==> src/rtl/core_bus_interface_if.sv <==
// Bundle of request-side and bus-side signals for core_bus_interface.
// slave  : the view taken by core_bus_interface itself.
// master : the view taken by the surrounding control path / bus model.
interface core_bus_interface_if #(
    parameter int ADDR_W = 16,
    parameter int DATA_W = 16
);
    logic              req_valid;
    logic              req_ready;
    logic              req_write;
    logic [ADDR_W-1:0] req_addr;
    logic [DATA_W-1:0] req_wdata;
    logic [ADDR_W-1:0] bus_addr;
    logic [DATA_W-1:0] bus_wdata;
    logic              bus_rd;
    logic              bus_wr;
    logic              bus_ack;
    logic [DATA_W-1:0] bus_rdata;
    logic [DATA_W-1:0] bus_datain;
    logic              bus_fromin;
    logic              busy;
    logic              err;

    modport slave (
        input  req_valid, req_write, req_addr, req_wdata, bus_ack, bus_rdata,
        output req_ready, bus_addr, bus_wdata, bus_rd, bus_wr,
               bus_datain, bus_fromin, busy, err
    );

    modport master (
        output req_valid, req_write, req_addr, req_wdata, bus_ack, bus_rdata,
        input  req_ready, bus_addr, bus_wdata, bus_rd, bus_wr,
               bus_datain, bus_fromin, busy, err
    );
endinterface

==> src/rtl/core_bus_interface.sv <==
// Single-outstanding load/store unit driving a strobe/ack external bus.
// Loads deliver the read word on bus_datain with a one-cycle bus_fromin pulse.
// Optional ack timeout: define CORE_BUS_TIMEOUT_EN to enable the REQ wait
// limit of TIMEOUT_CYCLES cycles; otherwise REQ waits forever and err is 0.
module core_bus_interface #(
    parameter int ADDR_W         = 16,
    parameter int DATA_W         = 16,
    parameter int TIMEOUT_CYCLES = 255
) (
    input  logic                 clk,
    input  logic                 rst,
    core_bus_interface_if.slave  bus
);

    typedef enum logic [1:0] {
        IDLE,
        REQ,
        DONE
    } state_t;

    state_t state;
    logic   write_q;

    if (TIMEOUT_CYCLES < 1 || ADDR_W < 1 || DATA_W < 1) begin : g_param_check
        $error("core_bus_interface: ADDR_W, DATA_W and TIMEOUT_CYCLES must be >= 1");
    end

    assign bus.req_ready = (state == IDLE);
    assign bus.busy      = (state != IDLE);

`ifdef CORE_BUS_TIMEOUT_EN
    localparam int CNT_W = (TIMEOUT_CYCLES > 1) ? $clog2(TIMEOUT_CYCLES) : 1;

    logic [CNT_W-1:0] tmo_cnt;
    logic             err_q;
    logic             tmo_hit;

    // Last REQ cycle allowed before the limit is reached.
    assign tmo_hit = (tmo_cnt == CNT_W'(TIMEOUT_CYCLES - 1));
    assign bus.err = err_q;
`else
    assign bus.err = 1'b0;
`endif

    // Transaction FSM with all bus-facing outputs registered.
    always_ff @(posedge clk or negedge rst) begin
        if (!rst) begin
            state          <= IDLE;
            write_q        <= 1'b0;
            bus.bus_addr   <= '0;
            bus.bus_wdata  <= '0;
            bus.bus_datain <= '0;
            bus.bus_rd     <= 1'b0;
            bus.bus_wr     <= 1'b0;
            bus.bus_fromin <= 1'b0;
`ifdef CORE_BUS_TIMEOUT_EN
            tmo_cnt        <= '0;
            err_q          <= 1'b0;
`endif
        end else begin
            bus.bus_fromin <= 1'b0;
`ifdef CORE_BUS_TIMEOUT_EN
            err_q          <= 1'b0;
`endif
            case (state)
                IDLE: begin
                    if (bus.req_valid) begin
                        bus.bus_addr  <= bus.req_addr;
                        bus.bus_wdata <= bus.req_wdata;
                        write_q       <= bus.req_write;
                        bus.bus_rd    <= ~bus.req_write;
                        bus.bus_wr    <= bus.req_write;
                        state         <= REQ;
`ifdef CORE_BUS_TIMEOUT_EN
                        tmo_cnt       <= '0;
`endif
                    end
                end
                REQ: begin
                    if (bus.bus_ack) begin
                        bus.bus_rd <= 1'b0;
                        bus.bus_wr <= 1'b0;
                        if (!write_q) begin
                            bus.bus_datain <= bus.bus_rdata;
                            bus.bus_fromin <= 1'b1;
                            state          <= DONE;
                        end else begin
                            state <= IDLE;
                        end
                    end
`ifdef CORE_BUS_TIMEOUT_EN
                    // Ack takes priority; the timeout only fires on an ack-less edge.
                    else if (tmo_hit) begin
                        bus.bus_rd <= 1'b0;
                        bus.bus_wr <= 1'b0;
                        err_q      <= 1'b1;
                        if (!write_q) begin
                            bus.bus_datain <= '1;
                            bus.bus_fromin <= 1'b1;
                            state          <= DONE;
                        end else begin
                            state <= IDLE;
                        end
                    end else begin
                        tmo_cnt <= tmo_cnt + 1'b1;
                    end
`endif
                end
                DONE: begin
                    state <= IDLE;
                end
                default: begin
                    state <= IDLE;
                end
            endcase
        end
    end

endmodule

==> src/flat_wrapper.sv <==
// flat-port wrapper written by rule: the top's interface ports become plain ports
module core_bus_interface_flat 
#(
    parameter int ADDR_W         = 16,
    parameter int DATA_W         = 16,
    parameter int TIMEOUT_CYCLES = 255
)
  (clk, rst, bus_req_valid, bus_req_write, bus_req_addr, bus_req_wdata, bus_bus_ack, bus_bus_rdata, bus_req_ready, bus_bus_addr, bus_bus_wdata, bus_bus_rd, bus_bus_wr, bus_bus_datain, bus_bus_fromin, bus_busy, bus_err);
  core_bus_interface_if #(.ADDR_W(ADDR_W), .DATA_W(DATA_W)) bus_i ();
  input  logic clk;
  input  logic rst;
  input wire logic [$bits(bus_i.req_valid)-1:0] bus_req_valid;
  input wire logic [$bits(bus_i.req_write)-1:0] bus_req_write;
  input wire logic [$bits(bus_i.req_addr)-1:0] bus_req_addr;
  input wire logic [$bits(bus_i.req_wdata)-1:0] bus_req_wdata;
  input wire logic [$bits(bus_i.bus_ack)-1:0] bus_bus_ack;
  input wire logic [$bits(bus_i.bus_rdata)-1:0] bus_bus_rdata;
  output wire logic [$bits(bus_i.req_ready)-1:0] bus_req_ready;
  output wire logic [$bits(bus_i.bus_addr)-1:0] bus_bus_addr;
  output wire logic [$bits(bus_i.bus_wdata)-1:0] bus_bus_wdata;
  output wire logic [$bits(bus_i.bus_rd)-1:0] bus_bus_rd;
  output wire logic [$bits(bus_i.bus_wr)-1:0] bus_bus_wr;
  output wire logic [$bits(bus_i.bus_datain)-1:0] bus_bus_datain;
  output wire logic [$bits(bus_i.bus_fromin)-1:0] bus_bus_fromin;
  output wire logic [$bits(bus_i.busy)-1:0] bus_busy;
  output wire logic [$bits(bus_i.err)-1:0] bus_err;
  assign bus_i.req_valid = bus_req_valid;
  assign bus_i.req_write = bus_req_write;
  assign bus_i.req_addr = bus_req_addr;
  assign bus_i.req_wdata = bus_req_wdata;
  assign bus_i.bus_ack = bus_bus_ack;
  assign bus_i.bus_rdata = bus_bus_rdata;
  assign bus_req_ready = bus_i.req_ready;
  assign bus_bus_addr = bus_i.bus_addr;
  assign bus_bus_wdata = bus_i.bus_wdata;
  assign bus_bus_rd = bus_i.bus_rd;
  assign bus_bus_wr = bus_i.bus_wr;
  assign bus_bus_datain = bus_i.bus_datain;
  assign bus_bus_fromin = bus_i.bus_fromin;
  assign bus_busy = bus_i.busy;
  assign bus_err = bus_i.err;
  core_bus_interface #(.ADDR_W(ADDR_W), .DATA_W(DATA_W), .TIMEOUT_CYCLES(TIMEOUT_CYCLES)) u_core (.clk(clk), .rst(rst), .bus(bus_i));
endmodule
==> config.mk <==
export PLATFORM = ihp-sg13g2
export DESIGN_NAME = core_bus_interface_flat
export DESIGN_NICKNAME = d
export VERILOG_FILES = /design/src/rtl/core_bus_interface_if.sv /design/src/rtl/core_bus_interface.sv /design/src/flat_wrapper.sv
export SDC_FILE = /design/constraint.sdc
export NUM_CORES = 1
export LEC_CHECK = 0
export ABC_CLOCK_PERIOD_IN_PS = 1500
export BUFFER_PORTS_ARGS = -buffer_cell sg13g2_buf_2
export CORE_AREA = 20 20 112 115
export CTS_BUF_LIST = sg13g2_buf_16
export DETAILED_ROUTE_END_ITERATION = 8
export DIE_AREA = 0 0 132 135
export PLACE_DENSITY = 0.76
export SLEW_MARGIN = 20
export SYNTH_ARGS = -nofsm -noshare
export SYNTH_HDL_FRONTEND = slang
export SYNTH_SLANG_ARGS = --single-unit
==> constraint.sdc <==
create_clock -name clk -period 1.5 [get_ports clk]
set_input_delay 0.225 -clock clk [delete_from_list [all_inputs] [get_ports clk]]
set_output_delay 0.225 -clock clk [all_outputs]
set_load 0.005 [all_outputs]
* Word level (Yosys, flattened, before mapping)
Index checks and enable logic that the tools add are counted.
** Word-level totals
- Flip-flop bits (word level) :: 54
- Input port bits :: 53
- Output and inout port bits :: 54
** Cells by class
- Eq/ne operators :: 3
- Multiplexer cells :: 12
- Bitwise operators :: 2
- Reduce and logical (&&, ||, !) cells :: 7
** Operators with widths (number)
- $mux 1 :: 6
- $mux 2 :: 3
- $reduce_and 3->1 :: 2
- $ne 2x2->1 const B :: 2
- $pmux 1 s2 :: 2
- $pmux 2 s2 :: 1
- $reduce_and 2->1 :: 2
- $reduce_bool 2->1 :: 2
- $eq 2x1->1 const B :: 1
- $logic_not 2->1 :: 1
- $not 1->1 :: 2

* Longest topological paths before layout
Gate-level depths: netlist (run 1).
- Depth after elaboration :: 3
- Gate-level depth with buffers :: 5
- Mapped depth without buffers :: 4

* Worst setup path after synthesis (run 1)
No wires, ideal clock.
- Path type :: register to register
- Start point :: register u_core.state[0]
- End point :: register u_core.bus.bus_datain[10] (netlist name)
- Setup time :: 0.122 ns
- Data arrival time :: 0.973 ns
- Path slack :: 0.405 ns
- Cell stages (with the launch flop) :: 5
- Buffers on the path :: 1
- Path through :: dfrbpq_1 inv_4 nor4_2 buf_8 mux2_1
** On the way
- Word-level cells in the longest chain between the ends :: 2
** RTL lines
- from (decl) :: line core_bus_interface.sv:21 : state_t state;
- from (signal assigned) :: line core_bus_interface.sv:48 : state <= IDLE;
- from (signal assigned) :: line core_bus_interface.sv:73 : state <= REQ;
- from (signal assigned) :: line core_bus_interface.sv:86 : state <= DONE;
- $eq 2x1->1 :: line core_bus_interface.sv:65 : case (state)
- $reduce_and 3->1 (no source line)
Every way passes these cells.
A chain may end at the register's enable or synchronous reset.

* Final worst setup path (run 1)
- Start point :: register u_core.state[1]
- End point :: register u_core.bus.bus_wdata[11] (netlist name)
** On the way
- Word-level cells in the longest chain between the ends :: 2
** RTL lines (line)
- $logic_not 2->1 :: core_bus_interface.sv:65
- $reduce_and 2->1 (no source line)
Every way passes these cells.

==> results of run 1 <==
==> synthesized netlist by cell type, types with 2 or more instances <==
cell	count
sg13g2_inv_1	3
sg13g2_a22oi_1	2
sg13g2_mux2_2	7
sg13g2_mux2_1	42
sg13g2_nor2b_1	2
sg13g2_buf_4	3
sg13g2_dfrbpq_1	54
sg13g2_inv_4	2
sg13g2_o21ai_1	4
==> cells by family after synthesis <==
logic type / synth area share
flops: 0.694
mux: 0.237
buf+inv: 0.0295
compound gates: 0.0176
simple gates: 0.0200
other cells: 0.00190
==> through the flow <==
stage               instance area, um^2  instances
finish                             5250        258
global route                       5250        258
CTS                                5250        258
detailed placement                 4830        247
global placement                   4830        247
floorplan                          3810        128
==> report_power, final <==
part | internal, mW | switching (mW) | total (mW)
registers | 2.90 | 0.238 | 3.14
logic | 0.832 | 0.437 | 1.27
clock network | 0.875 | 0.383 | 1.26
==> critical path: cells and delay by family, from the launching register on <==
family / cells / cell delay [ns]
buf+inv: 3 / 0.48
flops: 1 / 0.25
mux: 1 / 0.21
simple gates: 2 / 0.18
==> routing by layer <==
layer | up-vias | track usage | part of all wire
Metal4 | 0 | 0 | 0.0036
Metal5 | - | 0 | 0
Metal2 | 597 | 0.142 | 0.52
Metal3 | 6 | 0.0981 | 0.48
Metal1 | 754 | - | -
==> layout make-up <==
type / count / area, um^2 / area share
inverters: 5 / 38.1 / 0.00726
tie cells: 1 / 7.26 / 0.00138
clock buffers: 9 / 408 / 0.0777
clock inverters: 2 / 10.9 / 0.00207
repair buffers: 124 / 1100 / 0.209
flip-flops and latches: 54 / 2650 / 0.504
multi-input cells: 63 / 1050 / 0.199
==> sequential cells by signal (all words and copies together) (netlist names) <==
register	cells
u_core.bus.bus_addr	16
u_core.bus.bus_datain	16
u_core.bus.bus_fromin	1
u_core.bus.bus_rd	1
u_core.bus.bus_wdata	16
u_core.bus.bus_wr	1
u_core.state	2
u_core.write_q	1
==> how the worst min path moves through the flow <==
stage	start	to	cells after the start
finish	rst	u_core.bus.bus_addr[4]	1
global route	bus_req_wdata[2]	u_core.bus.bus_wdata[2]	2
CTS	bus_bus_ack	u_core.state[1]	3
detailed placement	u_core.write_q	u_core.state[1]	1
global placement	u_core.write_q	u_core.state[1]	1
floorplan	u_core.write_q	u_core.state[1]	1
==> placed cells by master, fill, tap and decap left out, types with 2 or more instances in the layout <==
cell type        instances
sg13g2_a22oi_1           2
sg13g2_o21ai_1           4
sg13g2_mux2_2            7
sg13g2_dfrbpq_1         54
sg13g2_buf_16            9
sg13g2_nor2b_1           2
sg13g2_buf_2           108
sg13g2_mux2_1           42
sg13g2_inv_1             5
sg13g2_buf_1            16
sg13g2_inv_4             2
==> qor.txt, run 1 <==
routability-driven placement congestion ratio = 0.568
count of buffers inserted at the top-level ports = 105
Worst Path Max Fanout = 8
initial standard-cell utilization of the core = 0.458
wire length of the first global-routing pass = 11,100 um
setup fix buffers added after clock tree synthesis = 0
count of final hold-check violations = 0
Die H = 135 um
number of distinct standard cells referenced by the synthesized netlist = 18
worst endpoint data arrival time = 1.29 ns
length in cells of the worst reg-to-reg path = 6
cell area after technology mapping = 3810 um^2
slowest cell delay on critical path = 0.26 ns
timing startpoint of the critical path = u_core.state[1]
Metal4 Wirelength = 27 um
HP Class = in2async
crit path capture type = flip-flop
WL Metal3 = 3590 um
worst-case clock skew = 0.00255 ns
CTS resizes = 0
number of sinks on the clock net = 54
worst-case hold slack = 0.255 ns
power consumption = 5.66 mW
Chip Width = 132 um
via density per instance = 5.26
total number of placement rows = 24
number of global-route vias before repair = 1,550
Metal2 layer wirelength in the final routing = 3920 um
Period Utilization, post-route = 0.830
Ant. Diodes = 0
setup repair after global routing missed its margin = no
share of post-route cells with drive strength above 1 = 0.496
final-report max-slew violation count = 0
end of the critical path = u_core.bus.bus_wdata[11]
Routed WL per cell = 29.2 um
leading area contributor after synthesis = sg13g2_dfrbpq_1
number of levels the H-tree was split into = 3
combined global-route utilization of all metal layers = 0.0585
flop2flop setup slack = 0.26 ns
worst reg2reg startpoint = u_core.state[1]
fraction of the yosys area taken by sequential cells = 0.694
clock tree from TritonCTS = built
VDD IR max = 10.7 mV
number of max-fanout violations in the final report = 0
endpoint of the lowest-slack register-to-register path = u_core.bus.bus_wdata[11]
remaining antenna violation count = 0
relative max-transition margin = 0.908
clock-pin slew on the worst setup and hold paths = 0.02 ns
estimated wirelength of the detail-placed design = 6290 um
synthesized instance count = 128
Area contributors post-synth = sg13g2_dfrbpq_1 69%, sg13g2_mux2_1 20%, sg13g2_mux2_2 3.7%
initial antenna violation count = 0
overflow left after global routing = 0
filler cell count in the final layout = 381
setup slack after placement = 0.289 ns
pin count of the biggest net entering global routing = 9
Hold-fix buffers, CTS = 0
cell with the largest stage delay on the worst path = sg13g2_buf_1
vias after detailed routing = 1,357
category of the critical setup timing path = reg2reg
slack of the critical path = 0.255 ns
Worst-Margin Slew = 0.231 ns
n_taps = 0
dominant synthesized flop cell = sg13g2_dfrbpq_1
cell repeated most along the worst path = sg13g2_buf_1
synthesis-stage register bit count = 54
synthesis-to-layout area growth = 37.8%
ordered list of cells on the worst path = or2_2, inv_1, nand2_1, buf_1, buf_1, mux2_1
summed negative setup slack over all endpoints = 0 ns
required time of the critical path = 1.54 ns
fraction of synthesized cell area taken by the top area cell type = 0.694
final number of setup-violating endpoints = 0
number of nets produced by synthesis = 181
clock buffers created by TritonCTS = 9
maximum count of clock buffers along a single path = 2
Net count, final = 311
number of ports placed on the die boundary = 107
Lkg Pwr = 241 nW
Clock Root Buffer = sg13g2_buf_16
power density over the cells = 1080 nW/um^2
Avg Synthesized Cell Area = 29.8 um^2
clock latency reported for the late side of the worst-skew pair = 0.16 ns
Die Footprint = 17,800 um^2
top achievable clock speed = 803 MHz
outcome = complete, no violations
Max Cap Viol = 0
first drt pass iteration count = 4
count of routing violations after the opening detailed-route iteration = 33
area inside the core boundary = 8320 um^2
final core utilization = 0.631
final worst path period need = 1.24 ns
startpoint class of the critical path = flip-flop
Synth Warn # = 1
Final Routed Wirelength = 7540 um
DRC Markers = 0
(Power assumes the default switching activity.)
==> run 2: changes to the inputs <==
--- a/config.mk
+++ b/config.mk
@@ -5,13 +5,13 @@
 export SDC_FILE = /design/constraint.sdc
 export NUM_CORES = 1
 export LEC_CHECK = 0
-export ABC_CLOCK_PERIOD_IN_PS = 1500
+export ABC_CLOCK_PERIOD_IN_PS = 1100
 export BUFFER_PORTS_ARGS = -buffer_cell sg13g2_buf_2
-export CORE_AREA = 20 20 112 115
+export CORE_AREA = 20 20 117 120
 export CTS_BUF_LIST = sg13g2_buf_16
 export DETAILED_ROUTE_END_ITERATION = 8
-export DIE_AREA = 0 0 132 135
-export PLACE_DENSITY = 0.76
+export DIE_AREA = 0 0 137 140
+export PLACE_DENSITY = 0.72
 export SLEW_MARGIN = 20
 export SYNTH_ARGS = -nofsm -noshare
 export SYNTH_HDL_FRONTEND = slang
==> constraint.sdc (replaced) <==
create_clock -name clk -period 1.1 [get_ports clk]
set_input_delay 0.165 -clock clk [delete_from_list [all_inputs] [get_ports clk]]
set_output_delay 0.165 -clock clk [all_outputs]
set_load 0.005 [all_outputs]
==> qor.txt, run 2 (synthesis results as in run 1) <==
outcome = complete, no violations
Metal2 layer wirelength in the final routing = 3640 um
Metal3 track demand over resource in global routing = 0.109
count of cell instances traversed by the critical path = 5
Die H = 140 um
switching share of power = 0.189
clock buffers created by TritonCTS = 9
leading registers by flop count = u_core.bus.bus_addr (16), u_core.bus.bus_datain (16), u_core.bus.bus_wdata (16)
flop2flop setup slack = 0.08 ns
final worst path period need = 1.02 ns
filler cell count in the final layout = 450
remaining antenna violation count = 0
count of final hold-check violations = 0
leading cell type in the layout, fill and taps excluded = sg13g2_buf_2
Net count, final = 314
area inside the core boundary = 9120 um^2
cell with the largest stage delay on the worst path = sg13g2_dfrbpq_1
Worst Path Max Fanout = 8
worst reg2reg startpoint = u_core.state[0]
setup repair after global routing missed its margin = no
Ant. Diodes = 0
share of post-route cells with drive strength above 1 = 0.517
length in cells of the worst reg-to-reg path = 5
Worst-Margin Slew = 0.221 ns
CTS resizes = 0
Clock Root Buffer = sg13g2_buf_16
crit path capture type = flip-flop
Lkg Pwr = 287 nW
number of ports placed on the die boundary = 107
HP Class = in2reg
DRC Markers = 0
Period Utilization, post-route = 0.930
Hold-fix buffers, CTS = 0
slowest cell delay on critical path = 0.24 ns
routability-driven placement congestion ratio = 0.599
category of the critical setup timing path = reg2reg
top achievable clock speed = 978 MHz
estimated wirelength of the detail-placed design = 6630 um
number of levels the H-tree was split into = 3
Max Cap Viol = 0
clock-pin slew on the worst setup and hold paths = 0.02 ns
Routed WL per cell = 30.4 um
global-route Metal4 utilization = 0
clock latency reported for the late side of the worst-skew pair = 0.16 ns
summed negative setup slack over all endpoints = 0 ns
setup fix buffers added after clock tree synthesis = 0
overflow left after global routing = 0
share of total power in the clock network = 0.223
highest-utilization routing layer at the global route stage = Metal2
Metal4 Wirelength = 44 um
final number of setup-violating endpoints = 0
hold path depth = 3
wire length of the first global-routing pass = 12,100 um
via density per instance = 5.43
synthesis-to-layout area growth = 39.1%
Pint = 6.31 mW
count of routing violations after the opening detailed-route iteration = 54
worst-case clock skew = 0.00176 ns
maximum count of clock buffers along a single path = 2
vias after detailed routing = 1,416
number of sinks on the clock net = 54
number of global-route vias before repair = 1,616
Chip Width = 137 um
WL Metal3 = 4270 um
number of max-fanout violations in the final report = 0
n_taps = 0
cell area after layout = 5300 um^2
power consumption = 7.79 mW
required time of the critical path = 1.14 ns
family with the most delay on the worst path = buffers and inverters
Die Footprint = 19,200 um^2
total number of placement rows = 25
hold path startpoint = bus_bus_ack
VDD IR max = 15.4 mV
worst min-delay path endpoint = u_core.state[1]
combined global-route utilization of all metal layers = 0.0595
initial antenna violation count = 0
pin count of the biggest net entering global routing = 9
Final Routed Wirelength = 7950 um
clock tree from TritonCTS = built
final standard cell count with taps included and fillers excluded = 261
startpoint class of the critical path = flip-flop
endpoint of the lowest-slack register-to-register path = u_core.bus.bus_datain[12]
Buf+Inv Stages, Crit Path = 3
Metal2 Resource Use GR = 0.131
cell area after placement = 4880 um^2
initial standard-cell utilization of the core = 0.418
register share of total power = 0.548
ordered list of cells on the worst path = inv_4, nor4_2, buf_4, buf_2, mux2_1
worst endpoint data arrival time = 1.06 ns
timing startpoint of the critical path = u_core.state[0]
power density over the cells = 1470 nW/um^2
switching power = 1.48 mW
final-report max-slew violation count = 0
count of buffers inserted at the top-level ports = 105
first drt pass iteration count = 4
share of total power in combinational logic = 0.229
commonest cells after routing, fill and taps aside = 112 x sg13g2_buf_2, 54 x sg13g2_dfrbpq_1, 42 x sg13g2_mux2_1
total placed cells including tap cells = 250
relative max-transition margin = 0.912
==> run 2: changes by cell type in the layout (fill, tap and decap cells not counted) <==
cell	before	now
sg13g2_buf_1	16	12
sg13g2_buf_2	108	112
sg13g2_buf_4	0	3
==> run 2: worst max path at each step <==
stage	end	slack, ns
after global routing	u_core.bus.bus_wdata[7]	0.009
after detailed placement	u_core.bus.bus_datain[9]	0.07
after floorplan	u_core.bus.bus_datain[10]	0.005
after global placement	u_core.bus.bus_datain[12]	0.11
final	u_core.bus.bus_datain[12]	0.08
after CTS	u_core.bus.bus_datain[12]	0.08
==> run 2: final cells by class <==
type                    instances  area, um^2  area share
multi-input cells              63        1050       0.197
inverters                       5        38.1     0.00719
tie cells                       1        7.26     0.00137
repair buffers                127        1150       0.216
clock buffers                   9         408      0.0770
flip-flops and latches         54        2650       0.499
clock inverters                 2        10.9     0.00205
==> run 2: power by group through the flow <==
stage	clock network (mW)	registers [mW]	logic, mW
final	1.74	4.27	1.78
after global routing	1.83	4.36	1.96
after CTS	1.76	4.28	1.82
after detailed placement	0	4.29	1.83
after global placement	0	4.29	1.79
after floorplan	0	4.26	0.810
==> run 2: layer usage <==
layer   part of all wire  vias up
Metal3              0.54       17
Metal4            0.0055        0
Metal2              0.46      639
Metal1                 -      760
Metal5                 0        -
==> run 2: stage by stage <==
stage | hold WS (ns) | utilization | worst slack, ns
after detailed placement | 0.297 | 0.536 | 0.0677
after global routing | 0.162 | 0.581 | 0.00908
after global placement | 0.288 | 0.536 | 0.106
final | 0.169 | 0.581 | 0.0773
after CTS | 0.160 | 0.581 | 0.0766
after floorplan | 0.249 | - | 0.00530
==> run 2: worst register-to-register path, stage delays in order (launching register included) <==
cell	delay, ns
sg13g2_dfrbpq_1	0.24
sg13g2_inv_4	0.05
sg13g2_nor4_2	0.14
sg13g2_buf_4	0.15
sg13g2_buf_2	0.15
sg13g2_mux2_1	0.18
==> run 3: changes to the inputs <==
--- a/config.mk
+++ b/config.mk
@@ -5,13 +5,13 @@
 export SDC_FILE = /design/constraint.sdc
 export NUM_CORES = 1
 export LEC_CHECK = 0
-export ABC_CLOCK_PERIOD_IN_PS = 1100
+export ABC_CLOCK_PERIOD_IN_PS = 1200
 export BUFFER_PORTS_ARGS = -buffer_cell sg13g2_buf_2
-export CORE_AREA = 20 20 117 120
+export CORE_AREA = 20 20 109 112
 export CTS_BUF_LIST = sg13g2_buf_16
 export DETAILED_ROUTE_END_ITERATION = 8
-export DIE_AREA = 0 0 137 140
-export PLACE_DENSITY = 0.72
+export DIE_AREA = 0 0 129 132
+export PLACE_DENSITY = 0.95
 export SLEW_MARGIN = 20
 export SYNTH_ARGS = -nofsm -noshare
 export SYNTH_HDL_FRONTEND = slang
==> constraint.sdc (replaced) <==
create_clock -name clk -period 1.2 [get_ports clk]
set_input_delay 0.18 -clock clk [delete_from_list [all_inputs] [get_ports clk]]
set_output_delay 0.18 -clock clk [all_outputs]
set_load 0.005 [all_outputs]
==> qor.txt, run 3 (synthesis results as in run 1) <==
outcome = complete, no violations
Ant. Diodes = 0
required time of the critical path = 1.23 ns
cell with the largest stage delay on the worst path = sg13g2_nor4_2
number of ports placed on the die boundary = 107
final number of setup-violating endpoints = 0
area inside the core boundary = 7720 um^2
maximum count of clock buffers along a single path = 2
number of global-route vias before repair = 1,539
initial antenna violation count = 0
crit path capture type = flip-flop
Max Cap Viol = 0
Period Utilization, post-route = 0.911
category of the critical setup timing path = reg2reg
synthesis-to-layout area growth = 38.3%
final worst path period need = 1.09 ns
Buf+Inv Stages, Crit Path = 2
vias after detailed routing = 1,397
share of post-route cells with drive strength above 1 = 0.510
commonest cells after routing, fill and taps aside = 111 x sg13g2_buf_2, 54 x sg13g2_dfrbpq_1, 42 x sg13g2_mux2_1
Clock Root Buffer = sg13g2_buf_16
number of sinks on the clock net = 54
summed negative setup slack over all endpoints = 0 ns
final core utilization = 0.683
estimated wirelength of the detail-placed design = 6770 um
clock latency reported for the late side of the worst-skew pair = 0.16 ns
clock buffers created by TritonCTS = 9
worst endpoint data arrival time = 1.12 ns
DRC Markers = 0
clock-pin slew on the worst setup and hold paths = 0.02 ns
family with the most delay on the worst path = buffers and inverters
share of total power in the clock network = 0.220
remaining antenna violation count = 0
slowest cell delay on critical path = 0.25 ns
ordered list of cells on the worst path = inv_4, nor4_2, buf_2, mux2_1
worst-case clock skew = 0.00372 ns
Net count, final = 312
overflow left after global routing = 0
initial standard-cell utilization of the core = 0.494
worst-case hold slack = 0.196 ns
first drt pass iteration count = 4
share of total power in combinational logic = 0.228
flop2flop setup slack = 0.11 ns
HP Class = in2reg
number of levels the H-tree was split into = 3
Lkg Pwr = 205 nW
cell area after layout = 5270 um^2
switching power = 1.36 mW
count of final hold-check violations = 0
leading registers by flop count = u_core.bus.bus_addr (16), u_core.bus.bus_datain (16), u_core.bus.bus_wdata (16)
startpoint class of the critical path = flip-flop
Die H = 132 um
Die Footprint = 17,000 um^2
Final Routed Wirelength = 8090 um
Chip Width = 129 um
pin count of the biggest net entering global routing = 9
Pint = 5.76 mW
total number of placement rows = 23
Worst Path Max Fanout = 8
Routed WL per cell = 31.2 um
Worst-Margin Slew = 0.249 ns
via density per instance = 5.39
register share of total power = 0.552
filler cell count in the final layout = 325
number of max-fanout violations in the final report = 0
relative max-transition margin = 0.901
setup repair after global routing missed its margin = no
routability-driven placement congestion ratio = 0.570
top achievable clock speed = 914 MHz
wire length of the first global-routing pass = 11,800 um
VDD IR max = 11.2 mV
final-report max-slew violation count = 0
count of routing violations after the opening detailed-route iteration = 62
power density over the cells = 1350 nW/um^2
count of buffers inserted at the top-level ports = 105
leading cell type in the layout, fill and taps excluded = sg13g2_buf_2
cell area after placement = 4850 um^2
clock tree from TritonCTS = built
combined global-route utilization of all metal layers = 0.0643
n_taps = 0
switching share of power = 0.191
run 3: cell types whose count changed in the layout (fill, tap and decap cells not counted), sizes merged:
cell	before	now
buf	136	134
run 3: what timing repair did:
action                     4_1_cts  5_1_grt
setup endpoints to repair        0        8
setup buffers                    0        0
hold buffers                     0        0
resized for setup                0        1
run 3: per-stage QoR:
step	setup WS, ns	std cells	total power, mW
global route	0.0425	259	7.41
CTS	0.0221	259	7.20
floorplan	0.105	128	4.65
finish	0.106	259	7.12
global placement	0.121	248	5.53
detailed placement	0.0618	248	5.59
run 3: power by group through the flow:
stage	Sequential (mW)	Clock, mW	Combinational [mW]
2_1_floorplan	3.90	0	0.743
3_3_place_gp	3.93	0	1.61
3_5_place_dp	3.95	0	1.64
4_1_cts	3.95	1.58	1.67
5_1_grt	4.01	1.63	1.77
6_report	3.93	1.56	1.62
run 3: area by class of cell:
class / instances / area [um^2] / share of cell area
Sequential cell: 54 / 2650 / 0.502
Tie cell: 1 / 7.26 / 0.00138
Multi-Input combinational cell: 63 / 1050 / 0.198
Clock buffer: 9 / 408 / 0.0775
Inverter: 5 / 38.1 / 0.00723
Timing Repair Buffer: 125 / 1120 / 0.212
Clock inverter: 2 / 10.9 / 0.00207
run 3: path summary, 6_finish.rpt:
check / end / start / cells after the start
min reg2reg: u_core.state[1] / u_core.write_q / 1
max: u_core.bus.bus_datain[12] / u_core.state[0] / 4
max in group asynchronous: u_core.bus.bus_wdata[0] / rst / 3
max reg2reg: u_core.bus.bus_datain[12] / u_core.state[0] / 4
min: u_core.state[1] / bus_bus_ack / 3
min in group asynchronous: u_core.bus.bus_addr[2] / rst / 1
run 3: tightest hold or removal path, stage by stage:
cell           delay [ns]
sg13g2_buf_2         0.07
sg13g2_inv_4         0.03
sg13g2_nor4_1        0.04
run 3: metal layers:
metal   vias to the layer above  routed length [um]  global-route usage
Metal5                        -                   0                   0
Metal3                       31                3570               0.102
Metal1                      755                   -                   -
Metal4                        0                 183             0.00107
Metal2                      611                4340               0.160
